### src/rtl/axi2apb_cmd_burst.sv
// AXI AW/AR command arbiter, command FIFO and burst expander feeding an APB master FSM.
// Each presented beat is one 32-bit APB access with its own address, ID, last and error flag.
module axi2apb_cmd_burst #(
    parameter int AXI_ID_WIDTH   = 6,
    parameter int AXI_ADDR_WIDTH = 32,
    parameter int APB_ADDR_WIDTH = 12,
    parameter int SEL_WIDTH      = 4,
    parameter int LEN_WIDTH      = 8,
    parameter int FIFO_DEPTH     = 2
) (
    input  logic                                clk,
    input  logic                                reset,
    input  logic [AXI_ID_WIDTH-1:0]             AWID,
    input  logic [AXI_ADDR_WIDTH-1:0]           AWADDR,
    input  logic [LEN_WIDTH-1:0]                AWLEN,
    input  logic [2:0]                          AWSIZE,
    input  logic [1:0]                          AWBURST,
    input  logic                                AWVALID,
    output logic                                AWREADY,
    input  logic [AXI_ID_WIDTH-1:0]             ARID,
    input  logic [AXI_ADDR_WIDTH-1:0]           ARADDR,
    input  logic [LEN_WIDTH-1:0]                ARLEN,
    input  logic [2:0]                          ARSIZE,
    input  logic [1:0]                          ARBURST,
    input  logic                                ARVALID,
    output logic                                ARREADY,
    input  logic                                finish_wr,
    input  logic                                finish_rd,
    output logic                                cmd_empty,
    output logic                                cmd_read,
    output logic [AXI_ID_WIDTH-1:0]             cmd_id,
    output logic [SEL_WIDTH+APB_ADDR_WIDTH-1:0] cmd_addr,
    output logic [LEN_WIDTH-1:0]                cmd_len,
    output logic                                cmd_last,
    output logic                                cmd_err
);

    localparam int CMD_AW = SEL_WIDTH + APB_ADDR_WIDTH;
    localparam int PTR_W  = $clog2(FIFO_DEPTH);
    localparam int CNT_W  = PTR_W + 1;

    typedef struct packed {
        logic [AXI_ID_WIDTH-1:0] id;
        logic [CMD_AW-1:0]       addr;
        logic [LEN_WIDTH-1:0]    len;
        logic                    err;
        logic                    read;
        logic                    incr;
    } cmd_t;

    cmd_t                mem [FIFO_DEPTH];
    logic [PTR_W-1:0]    wr_ptr;
    logic [PTR_W-1:0]    rd_ptr;
    logic [CNT_W-1:0]    count;
    logic                sel_rd;
    logic [LEN_WIDTH-1:0]      beat;
    logic [APB_ADDR_WIDTH-1:0] off;

    logic full;
    logic empty;
    logic ar_hs;
    logic aw_hs;
    logic push;
    logic pop;
    logic retire;
    logic last;
    cmd_t head;
    cmd_t push_cmd;
    logic [2:0] push_size;
    logic [1:0] push_burst;
    logic       unused_addr_bits;

    // Upper AXI address bits above the select field do not reach the APB side.
    assign unused_addr_bits = ^{AWADDR, ARADDR};

    // Handshake: a channel transfers on a cycle where VALID and READY are both
    // high at the rising edge; READY depends only on registered full and sel_rd.
    assign full    = (count == CNT_W'(FIFO_DEPTH));
    assign empty   = (count == '0);
    assign ARREADY = ~full & sel_rd;
    assign AWREADY = ~full & ~sel_rd;
    assign ar_hs   = ARVALID & ARREADY;
    assign aw_hs   = AWVALID & AWREADY;
    assign push    = ar_hs | aw_hs;

    always_comb begin
        push_cmd   = '0;
        push_size  = sel_rd ? ARSIZE  : AWSIZE;
        push_burst = sel_rd ? ARBURST : AWBURST;
        push_cmd.read = sel_rd;
        push_cmd.id   = sel_rd ? ARID : AWID;
        push_cmd.addr = sel_rd ? ARADDR[CMD_AW-1:0] : AWADDR[CMD_AW-1:0];
        push_cmd.len  = sel_rd ? ARLEN : AWLEN;
        push_cmd.err  = (push_size != 3'd2) | push_burst[1];
        push_cmd.incr = (push_burst == 2'b01) & ~push_cmd.err;
    end

    assign head   = mem[rd_ptr];
    assign last   = (beat == head.len);
    assign retire = ~empty & (head.read ? finish_rd : finish_wr);
    assign pop    = retire & last;

    assign cmd_empty = empty;
    assign cmd_read  = ~empty & head.read;
    assign cmd_id    = empty ? '0 : head.id;
    assign cmd_addr  = empty ? '0 :
                       {head.addr[CMD_AW-1:APB_ADDR_WIDTH], head.addr[APB_ADDR_WIDTH-1:0] + off};
    assign cmd_len   = empty ? '0 : head.len;
    assign cmd_last  = ~empty & last;
    assign cmd_err   = ~empty & head.err;

    always_ff @(posedge clk) begin
        if (push) begin
            mem[wr_ptr] <= push_cmd;
        end
    end

    always_ff @(posedge clk) begin
        if (reset) begin
            sel_rd <= 1'b1;
            wr_ptr <= '0;
            rd_ptr <= '0;
            count  <= '0;
            beat   <= '0;
            off    <= '0;
        end else begin
            // Whichever channel was just served (or is idle) yields to the other.
            if (AWVALID & (ar_hs | ~ARVALID)) begin
                sel_rd <= 1'b0;
            end else if (ARVALID & (aw_hs | ~AWVALID)) begin
                sel_rd <= 1'b1;
            end
            if (push) begin
                wr_ptr <= wr_ptr + PTR_W'(1);
            end
            if (pop) begin
                rd_ptr <= rd_ptr + PTR_W'(1);
            end
            count <= count + CNT_W'(push) - CNT_W'(pop);
            if (retire) begin
                if (last) begin
                    beat <= '0;
                    off  <= '0;
                end else begin
                    beat <= beat + LEN_WIDTH'(1);
                    if (head.incr) begin
                        off <= off + APB_ADDR_WIDTH'(4);
                    end
                end
            end
        end
    end

endmodule
### config.mk
export PLATFORM = asap7
export DESIGN_NAME = axi2apb_cmd_burst
export DESIGN_NICKNAME = d
export VERILOG_FILES = /design/src/rtl/axi2apb_cmd_burst.sv
export SDC_FILE = /design/constraint.sdc
export NUM_CORES = 1
export LEC_CHECK = 0
export BUFFER_PORTS_ARGS = -buffer_cell BUFx2_ASAP7_75t_R
export CORE_MARGIN = 1.5
export CORE_UTILIZATION = 55
export CORNER = WC
export DETAILED_ROUTE_END_ITERATION = 12
export GPL_TIMING_DRIVEN = 0
export PLACE_DENSITY = 0.84
export SLEW_MARGIN = 25
export SYNTH_ARGS = -nofsm -noshare
export SYNTH_HDL_FRONTEND = slang
export SYNTH_SLANG_ARGS = --single-unit
export TNS_END_PERCENT = 1
### constraint.sdc
# times in ps, capacitances in fF
create_clock -name clk -period 785 [get_ports clk]
set_input_delay 196.25 -clock clk [delete_from_list [all_inputs] [get_ports clk]]
set_output_delay 196.25 -clock clk [all_outputs]
set_load 2 [all_outputs]
# Word level (Yosys, flattened, before mapping)
# Memory sizes are Yosys's and may differ from the RTL's. A register that Yosys moved wholly into a read port is not among the register bits.
# Index checks and enable logic that the tools add are counted.
# totals
regBits	25
ramBits	66
inputBits	108
out_inout_bits	36
word_cells	62
mem_count	1
# op_classes
addsub	7
eq_ne	4
mux	18
bitwise_logic	22
reduce_logical	4
# mem_list
memory	words	width	read_ports	rd_ports_with_merged_regs	write_ports	line	rtl
mem	2	33	1	1	1	51	cmd_t mem [FIFO_DEPTH];
# ops
operator	n
$mux 16	2
$mux 12	2
$mux 8	3
$add 12x12->12	1
$add 12x3->12 const B	1
$and 1x1->1	12
$mux 6	2
$add 8x1->8 const B	1
$eq 8x8->1	1
$mux 1	7
$not 1->1	6
$or 1x1->1	4
$reduce_bool 2->1	2
$mux 3	1
$ne 3x2->1 const B	1
$add 1x1->1 const B	2
$add 2x1->2	1
$eq 2x1->1 const B	1
$eq 2x2->1 const B	1
$logic_not 2->1	1
$mux 2	1
$reduce_and 2->1	1
$sub 2x1->2	1

# Depth between registers and ports, before layout
# Gate-level depths: netlist of run 1.
# depth
depth_word	8
mapped_depth	10
depth_no_buf	7

# Least setup slack after synthesis of run 1
# No wires, ideal clock.
# synth_path
path_type	register to output
start	reg with a tool-made name
end	out cmd_addr[8]
t_arrival_ps	473.9
required_ps	588.8
slack_ps	114.8
stages_incl_launch_ff	10
cell_sequence	DFFHQNx1 BUFx6f BUFx2 AND2x2 AO211x2 MAJx2 OA31x2 OA211x2 XNOR2x2 AND2x2
# synth_rtl
item	line	rtl
end: declaration	32	output logic [SEL_WIDTH+APB_ADDR_WIDTH-1:0] cmd_addr,

==> results.txt, run 1 <==
worst slew pin tran: 151 ps
CP Cell Sequence: BUFx6f > BUFx12f > AND2x4 > AO21x1 > XNOR2x2 > OA31x2 > OA211x2 > XNOR2x2 > AND2x4 > BUFx6f
VDD IR max: 1.72 mV
DRT iter0 DRCs: 136
post-synthesis cell count: 637
TritonCTS clock tree: built
Fillers: 729
Largest delay share family, worst path: compound AO/OA/AOI/OAI gates
DRT Wirelength: 1690 um
synthesis-to-layout area growth: 17.7%
hold path depth: 2
register area share after synthesis: 33.2%
IO Pins: 144
Fin. Hold Viols: 0
R2R setup slack: 170 ps
chip width: 15.0 um
Root Buffer: BUFx4
pwr/cell area: 4620 nW/um^2
status: complete, no violations
crit end category: output pin
share of the synthesized area in the top cell type: 33.2%
Max-slew headroom: 52.7%
vias per inst: 6.89
largest net degree at the start of global routing: 14
syn_area_per_cell: 0.124 um^2
RSZ-0062 raised after global routing: true
syn_nets: 745
Yosys cell types: 31
latest clock arrival within the worst-skew pair: 93 ps
Initial Util: 57.1%
drt pass-1 iters: 3
Total GRT Usage: 9.00%
P_leak: 1160 nW
synth warn: 1
commonest non-fill, non-tap cell in the layout: BUFx2
Async SR Flop Fraction: 0%
CP Class: reg2out
Max Freq: 1.28 GHz
hpwl dp: 1340 um
total chip power: 430 uW
die height: 15.0 um
Hold WC Path Type: reg2reg
Max clock buf depth: 2
Finished Cell Area: 93.0 um^2
placed cell area: 89.7 um^2
CP Launch Type: register
final setup fails: 0
max-slew violations: 0
utilization after layout: 67.1%
Worst path slowest cell: DFFHQNx1
Critical Path RT: 589 ps
global-route wire length before repair: 2680 um
# Max-Cap Violations: 0
most frequent cells in the layout: 166 x BUFx2, 90 x NAND2x1, 90 x DFFHQNx1
RD Place Congestion: 0.552
flops & latches, synth: 90
CTS H-Tree Depth: 3
remaining global-route overflow: 0
final net count: 882
ys flop type: DFFHQNx1
DR WL/cell: 1.96 um
RR Endpoint: off[4]
vias in the first global route: 5768
Final Critical Period: 780 ps
Max Clock Skew: 6.79 ps
Netlist Area Pre-Place: 79.1 um^2
DR vias: 5949
total CTS buffers: 9
Worst R2R Path Depth: 10
Synth area leader: DFFHQNx1
Inserted Diodes: 0
CP max stage delay: 97 ps
CP arrival: 584 ps
post-route ant nets: 0
Buf+Inv Stages, Crit Path: 3
hold path start: mem[0][7]
IO Port Bufs: 111
top post-synthesis cells by area: DFFHQNx1 33%, NAND2x1 10%, OA21x2 9.3%, AND2x2 7.4%, AO21x1 6.5%
period utilization: 99.3%
Remaining DRCs: 0
Worst Path Max Fanout: 5
CORE AREA: 139 um^2
hold worst-path end: mem[0][7]
die area: 225 um^2
layout cell share with drive strength beyond 1: 53.2%
Sink Count: 90
Worst-path clk slew: 38 ps
Rows: 43
==> cell families (layout without fill, tap and decap cells) <==
| logic type | after synthesis | after routing | share of synthesized area, % |
|---|---|---|---|
| buffers and inverters | 94 | 235 | 7.43 |
| DFF | 90 | 90 | 33.2 |
| and+or+nand+nor | 228 | 228 | 25.6 |
| AOI/OAI and AO/OA | 181 | 181 | 25.0 |
| xor gates and xnor gates | 37 | 37 | 7.54 |
| adders and majority gates | 7 | 7 | 1.16 |
==> stage by stage <==
step                      cells  hold WS [ps]  worst slack [ps]  TNS (ps)
after floorplan             637          89.5               115         0
after global placement      834          96.2              63.0         0
after detailed placement    834          96.4              54.8         0
after CTS                   858          96.3             -6.04     -6.04
after global routing        864          99.6             -10.2     -26.1
final                       864          96.3              5.13         0
==> report_power, final <==
part	switching (mW)	internal [mW]	total, mW
Sequential	0.0222	0.161	0.184
Combinational	0.0792	0.109	0.189
Clock	0.0333	0.0241	0.0574
Total	0.135	0.294	0.430
==> layer usage <==
metal  global-route usage [%]  routed length, um  up-vias
M1                          -                  -     2372
M2                       18.7                609     3164
M3                       19.1                855      332
M4                       2.40                149       81
M5                       3.43                 77        0
M6                          0                  0        0
M7                          0                  0        -
==> sequential cells by signal, summed over array words and instances, names as in the netlist, named ones only <==
name / count
beat: 8
count: 2
mem: 66
off: 10
rd_ptr: 1
sel_rd: 1
wr_ptr: 1
==> what timing repair did <==
| item | CTS | global route |
|---|---|---|
| setup endpoints to repair | 5 | 5 |
| gates resized for setup | 9 | 14 |
| hold buffers | 0 | 0 |
| cloned | 0 | 1 |
| setup buffers | 9 | 5 |
| pin swaps | 6 | 12 |
==> cell type report <==
type | count | area [um^2] | share of cell area (%)
Buffer | 53 | 4.43 | 4.76
Clock buffer | 13 | 1.34 | 1.44
Clock inverter | 2 | 0.146 | 0.157
Inverter | 41 | 1.81 | 1.94
Multi-Input combinational cell | 453 | 47.2 | 50.7
Sequential cell | 90 | 26.2 | 28.2
Tap cell | 86 | 2.51 | 2.70
Timing Repair Buffer | 126 | 9.37 | 10.1
==> cells in the mapped netlist (all sizes together), types with 3 or more instances <==
cell / n
XOR2: 11
NAND2: 90
MAJ: 7
AO21: 61
OAI21: 9
AND2: 67
OR2: 9
XNOR2: 26
BUF: 53
OA21: 72
OR4: 5
AND5: 3
AO31: 4
AOI211: 4
OA211: 15
OR5: 3
NOR2: 20
OR3: 16
AND3: 11
DFFHQN: 90
AND4: 4
AOI21: 8
OA31: 4
AO211: 3
INV: 41
==> how the worst max path moves through the flow <==
stage,depth (start not counted),start,endpoint,slack [ps]
after CTS,10,register,cmd_addr[8],-6
final,10,register,cmd_addr[8],5
after floorplan,9,register,cmd_addr[8],115
after global placement,10,register,cmd_addr[11],63
after global routing,10,register,cmd_addr[8],-10
after detailed placement,10,register,cmd_addr[11],55
==> worst register-to-register path, stage by stage, from the launching register on <==
cell,delay [ps]
DFFHQNx1,97
BUFx6f,41
BUFx2,44
AND2x2,39
AO21x1,50
XOR2x2,48
OR4x1,66
BUFx2,46
OAI21x1,63
AND5x1,74
AO21x2,27
(Power assumes the default switching activity.)
==> run 2, diff against run 1 <==
CORE_MARGIN = 3   (was 1.5)
MAX_ROUTING_LAYER = M5   (was not set)
==> run 2 against run 1 <==
Against the previous run:
- the run now ends with negative setup slack unresolved
- combinational power about the same
- largest power group unchanged
- sequential share of layout area down 0.17 points
- critical path depth unchanged
- worst hold slack gained 0.65 ps
- critical endpoint unchanged
- wire length up 12%
- design area grew 0.60%
- critical path type unchanged
- fmax decreased by 1.1%
- utilization is 0.40 points higher
- final cell count fell by 0.23%
- sequential power is essentially flat
- global-route usage up 0.16 points
==> results.txt, run 2 (synthesis gave the netlist of run 1 again) <==
# Max-Cap Violations: 0 (unchanged)
DRT Wirelength: 1890 um (was 1690 um)
period utilization: 100% (was 99.3%)
most flop-heavy register: mem (unchanged)
post-route ant nets: 0 (unchanged)
remaining global-route overflow: 0 (unchanged)
Inserted Diodes: 0 (unchanged)
chip width: 18.0 um (was 15.0 um)
Worst R2R Path Depth: 10 (unchanged)
Max clock buf depth: 2 (unchanged)
Sw Ratio: 30.7% (was 31.3%)
clock power share: 16.1% (was 13.4%)
Max-slew headroom: 51.1% (was 52.7%)
Sink Count: 90 (unchanged)
Top Registers: mem x66, off x10, beat x8 (unchanged)
hpwl dp: 1510 um (was 1340 um)
placed cell area: 89.7 um^2 (unchanged)
IO Pins: 144 (unchanged)
max FFs per register: 66 (unchanged)
pwr/cell area: 4740 nW/um^2 (was 4620 nW/um^2)
CTS H-Tree Depth: 3 (unchanged)
Final Critical Period: 789 ps (was 780 ps)
Worst-path clk slew: 39 ps (was 38 ps)
Initial Util: 57.1% (unchanged)
violated checks: negative setup slack
Remaining DRCs: 0 (unchanged)
CTS Hold Bufs: 0 (unchanged)
RR Endpoint: off[4] (unchanged)
vias in the first global route: 5620 (was 5768)
drt pass-1 iters: 4 (was 3)
Critical Path RT: 589 ps (about the same)
Worst Path Max Fanout: 5 (unchanged)
most frequent cells in the layout: 164 x BUFx2, 90 x NAND2x1, 90 x DFFHQNx1 (was 166 x BUFx2, 90 x NAND2x1, 90 x DFFHQNx1)
DR vias: 5903 (was 5949)
P_leak: 1170 nW (was 1160 nW)
Hold WC Path Type: reg2reg (unchanged)
crit end category: output pin (unchanged)
post-place setup slack: 53.6 ps (was 54.8 ps)
die height: 18.0 um (was 15.0 um)
global-route wire length before repair: 2900 um (was 2680 um)
Rows: 43 (unchanged)
CP Launch Type: register (unchanged)
worst slew pin tran: 156 ps (was 151 ps)
DRT iter0 DRCs: 75 (was 136)
Total Neg Setup Slack: -3.77 ps (was 0 ps)
latest clock arrival within the worst-skew pair: 95 ps (was 93 ps)
Max Clock Skew: 6.65 ps (was 6.79 ps)
largest net degree at the start of global routing: 14 (unchanged)
post-route setup slack: -3.77 ps (was 5.13 ps)
final net count: 880 (was 882)
synthesis-to-layout area growth: 18.4% (was 17.7%)
Fin. Hold Viols: 0 (unchanged)
RD Place Congestion: 0.616 (was 0.552)
VDD IR max: 1.78 mV (was 1.72 mV)
commonest non-fill, non-tap cell in the layout: BUFx2 (unchanged)
TritonCTS clock tree: built (unchanged)
DR WL/cell: 2.19 um (was 1.96 um)
Max Freq: 1.27 GHz (was 1.28 GHz)
Seq pwr share: 41.5% (was 42.7%)
CORE AREA: 139 um^2 (unchanged)
CP arrival: 593 ps (was 584 ps)
internal power: 307 uW (was 294 uW)
P_sw: 136 uW (was 135 uW)
Logic pwr share: 42.5% (was 43.9%)
IO Port Bufs: 111 (unchanged)
Root Buffer: BUFx4 (unchanged)
end of the critical path: cmd_addr[8] (unchanged)
final setup fails: 1 (was 0)
layout cell share with drive strength beyond 1: 53.1% (was 53.2%)
CP Class: reg2out (unchanged)
max-slew violations: 0 (unchanged)
RSZ-0062 raised after global routing: true (unchanged)
total CTS buffers: 9 (unchanged)
vias per inst: 6.85 (was 6.89)
die area: 324 um^2 (was 225 um^2)
Total GRT Usage: 9.16% (was 9.00%)
R2R setup slack: 179 ps (was 170 ps)
Finished Cell Area: 93.6 um^2 (was 93.0 um^2)
status: finished, violations left (was complete, no violations)
==> run 2: cell count changes in the layout (fill, tap and decap cells not counted), sizes merged <==
cell  change
INV       -2
==> run 2: worst min path at each step <==
| stage | start | endpoint | slack (ps) | cells past startpoint |
|---|---|---|---|---|
| 6_report | mem[0][7] | mem[0][7] | 97 | 2 |
| 5_1_grt | mem[0][8] | mem[0][8] | 99 | 2 |
| 3_3_place_gp | mem[0][10] | mem[0][10] | 96 | 2 |
| 3_5_place_dp | mem[0][13] | mem[0][13] | 96 | 2 |
| 4_1_cts | mem[0][22] | mem[0][22] | 97 | 2 |
| 2_1_floorplan | off[10] | off[10] | 90 | 1 |
==> run 2: repair_timing <==
| action | 4_1_cts | 5_1_grt |
|---|---|---|
| gates cloned | 2 | 0 |
| resized for setup | 20 | 4 |
| setup buffers | 11 | 0 |
| setup endpoints to repair | 6 | 8 |
| pin swaps | 12 | 3 |
==> run 2: area by class of cell <==
type                       count  area [um^2]
buffer                        53         4.40
clock buffer                  15         1.98
fill                         689         45.0
inverter                      41         1.81
multi-input combinational    453         47.2
sequential                    90         26.2
tap                           86         2.51
timing repair buffer         124         9.40
==> run 2: metrics by stage <==
stage / total power, mW / hold slack (ps) / std cells / util, %
after floorplan: 0.339 / 89.5 / 637 / -
after global placement: 0.369 / 96.2 / 834 / 64.7
after detailed placement: 0.373 / 96.3 / 834 / 64.7
after CTS: 0.444 / 96.9 / 862 / 67.5
after global routing: 0.459 / 99.0 / 862 / 67.5
final: 0.444 / 96.9 / 862 / 67.5
==> run 2: power groups by stage <==
stage | Sequential, mW | Combinational [mW] | Clock, mW
after CTS | 0.184 | 0.189 | 0.0714
after detailed placement | 0.188 | 0.185 | 0
after global placement | 0.188 | 0.182 | 0
final | 0.184 | 0.189 | 0.0714
after global routing | 0.186 | 0.198 | 0.0751
after floorplan | 0.186 | 0.153 | 0
==> run 2: per-layer routing <==
metal  vias up  routed length [um]  part of all wire [%]  track usage [%]
M2        3141                 662                    35             13.7
M4          74                 220                    12             3.58
M5           0                 100                   5.3             2.72
M7           -                   0                     0                -
M3         320                 906                    48             14.2
M6           0                   0                     0                -
M1        2368                   -                     -                -
==> run 2: worst max-delay path, cell delays in order, from the launching register on <==
cell,delay [ps]
DFFHQNx1,97
BUFx6f,43
BUFx12f,29
AND2x4,26
AO21x1,41
XNOR2x2,51
OA31x2,46
OA211x2,50
XNOR2x2,58
AND2x4,29
BUFx6f,25
==> run 3, diff against run 2 <==
CORE_MARGIN = not set   (was 3)
SETUP_SLACK_MARGIN = 15.0   (was not set)
==> run 3 against run 2 <==
Against the previous run:
- the run still ends with negative setup slack unresolved
- clock-buffer cell count stayed put
- sequential power about the same
- clock skew up 0.60 ps
- setup slack gained 3.6 ps
- final cell count is 0.70% higher
- critical endpoint unchanged
==> results.txt, run 3 (synthesis gave the netlist of run 1 again) <==
status: finished, violations left (unchanged)
violated checks: negative setup slack (unchanged)
detailed-routed wire length on M4: 113 um (was 220 um)
hold path start: mem[0][3] (was mem[0][7])
post-route setup slack: -0.149 ps (was -3.77 ps)
Max clock buf depth: 2 (unchanged)
IO Pins: 144 (unchanged)
Final Critical Period: 785 ps (was 789 ps)
DRT Wirelength: 1660 um (was 1890 um)
Max Freq: 1.27 GHz (about the same)
synthesis-to-layout area growth: 19.2% (was 18.4%)
CP Class: reg2out (unchanged)
Max-slew headroom: 51.2% (was 51.1%)
Fin. Hold Viols: 0 (unchanged)
vias per inst: 6.77 (was 6.85)
drt pass-1 iters: 4 (unchanged)
DR vias: 5879 (was 5903)
RSZ-0062 raised after global routing: true (unchanged)
Rows: 44 (was 43)
M3 wire length: 867 um (was 906 um)
M2 WL: 604 um (was 662 um)
most flop-heavy register: mem (unchanged)
hold path depth: 2 (unchanged)
RD Place Congestion: 0.608 (was 0.616)
Critical Path RT: 589 ps (about the same)
Sink Count: 90 (unchanged)
TritonCTS clock tree: built (unchanged)
Hold WC Path Type: reg2reg (unchanged)
CTS H-Tree Depth: 3 (unchanged)
die height: 14.0 um (was 18.0 um)
Inserted Diodes: 0 (unchanged)
utilization after layout: 66.5% (was 67.5%)
Worst-path clk slew: 37 ps (was 39 ps)
period utilization: 100% (about the same)
Total GRT Usage: 13.9% (was 9.16%)
# Max-Cap Violations: 0 (unchanged)
max-slew violations: 0 (unchanged)
post-route ant nets: 0 (unchanged)
total CTS buffers: 9 (unchanged)
commonest non-fill, non-tap cell in the layout: BUFx2 (unchanged)
CORE AREA: 142 um^2 (was 139 um^2)
remaining global-route overflow: 0 (unchanged)
crit end category: output pin (unchanged)
vias in the first global route: 5894 (was 5620)
die area: 196 um^2 (was 324 um^2)
worst slew pin tran: 156 ps (about the same)
most frequent cells in the layout: 163 x BUFx2, 90 x NAND2x1, 90 x DFFHQNx1 (was 164 x BUFx2, 90 x NAND2x1, 90 x DFFHQNx1)
DRT iter0 DRCs: 134 (was 75)
Top Registers: mem x66, off x10, beat x8 (unchanged)
Fillers: 741 (was 689)
chip width: 14.0 um (was 18.0 um)
DR WL/cell: 1.91 um (was 2.19 um)
final net count: 883 (was 880)
layout cell share with drive strength beyond 1: 53.7% (was 53.1%)
CTS Hold Bufs: 0 (unchanged)
max FFs per register: 66 (unchanged)
fin cells: 868 (was 862)
CP Launch Type: register (unchanged)
Worst R2R Path Depth: 10 (unchanged)
Worst Path Max Fanout: 5 (unchanged)
IO Port Bufs: 111 (unchanged)
VDD IR max: 1.85 mV (was 1.78 mV)
largest net degree at the start of global routing: 15 (was 14)
placed insts: 836 (was 834)
global-route wire length before repair: 2680 um (was 2900 um)
latest clock arrival within the worst-skew pair: 96 ps (was 95 ps)
Root Buffer: BUFx4 (unchanged)
pwr/cell area: 4820 nW/um^2 (was 4740 nW/um^2)
final setup fails: 1 (unchanged)
hpwl dp: 1290 um (was 1510 um)
Remaining DRCs: 0 (unchanged)
CP arrival: 589 ps (was 593 ps)
P_leak: 1180 nW (was 1170 nW)
Max Clock Skew: 7.26 ps (was 6.65 ps)
Initial Util: 55.8% (was 57.1%)
## run 3: cell types whose count changed in the layout (fill, tap and decap cells not counted), moves of 2 or more
cell,change
AND2x2,+2
AND2x4,-2
AO21x1,-3
AO21x2,+3
BUFx3,+2
BUFx4f,+2
## run 3: power by group
group / switching, mW / total [mW] / internal, mW
clock network: 0.0355 / 0.0808 / 0.0452
registers: 0.0223 / 0.184 / 0.161
logic: 0.0796 / 0.189 / 0.109
## run 3: final timing paths
kind	endpoint	slack, ps
min reg2reg	mem[0][3]	97
max reg2reg	off[4]	191
max	cmd_addr[8]	-0.1
min	mem[0][3]	97
## run 3: routing by layer
layer | global-route usage [%] | part of all wire, %
M6 | - | 0
M7 | - | 0
M4 | 2.33 | 6.8
M2 | 22.2 | 36
M5 | 3.75 | 4.6
M3 | 23.3 | 52
## run 3: stage by stage
| stage | hold slack (ps) | TNS, ps | setup WS [ps] | power, mW | instance area [um^2] |
|---|---|---|---|---|---|
| final | 96.6 | -0.149 | -0.149 | 0.454 | 94.2 |
| after CTS | 96.6 | 0 | 0.568 | 0.452 | 93.9 |
| after global routing | 98.5 | -92.9 | -21.0 | 0.467 | 94.2 |
| after floorplan | 89.5 | 0 | 115 | 0.339 | 79.1 |
| after detailed placement | 96.3 | 0 | 61.8 | 0.371 | 89.7 |
| after global placement | 96.2 | 0 | 65.6 | 0.367 | 89.7 |
## run 3: worst max-delay path: stages, from the launching register on
cell and delay [ps]:
DFFHQNx1 96, BUFx6f 42, BUFx12f 29, AND2x4 27, AO21x1 40, XNOR2x2 49, OA31x2 46, OA211x2 50
XNOR2x2 56, AND2x2 31, BUFx6f 26
## run 3: area by class of cell
class / count / area (um^2) / share of cell area [%]
Clock buffer: 15 / 2.30 / 2.45
Multi-Input combinational cell: 453 / 47.2 / 50.1
Tap cell: 88 / 2.57 / 2.72
Buffer: 53 / 4.40 / 4.67
Clock inverter: 1 / 0.0729 / 0.0774
Sequential cell: 90 / 26.2 / 27.9
Timing Repair Buffer: 127 / 9.65 / 10.2
Inverter: 41 / 1.81 / 1.92
## run 3: what timing repair did
action	4_1_cts	5_1_grt
setup endpoints to repair	6	8
cloned	2	0
pin swaps	11	10
setup buffers	11	3
hold endpoints to repair	0	0
resized for setup	20	7
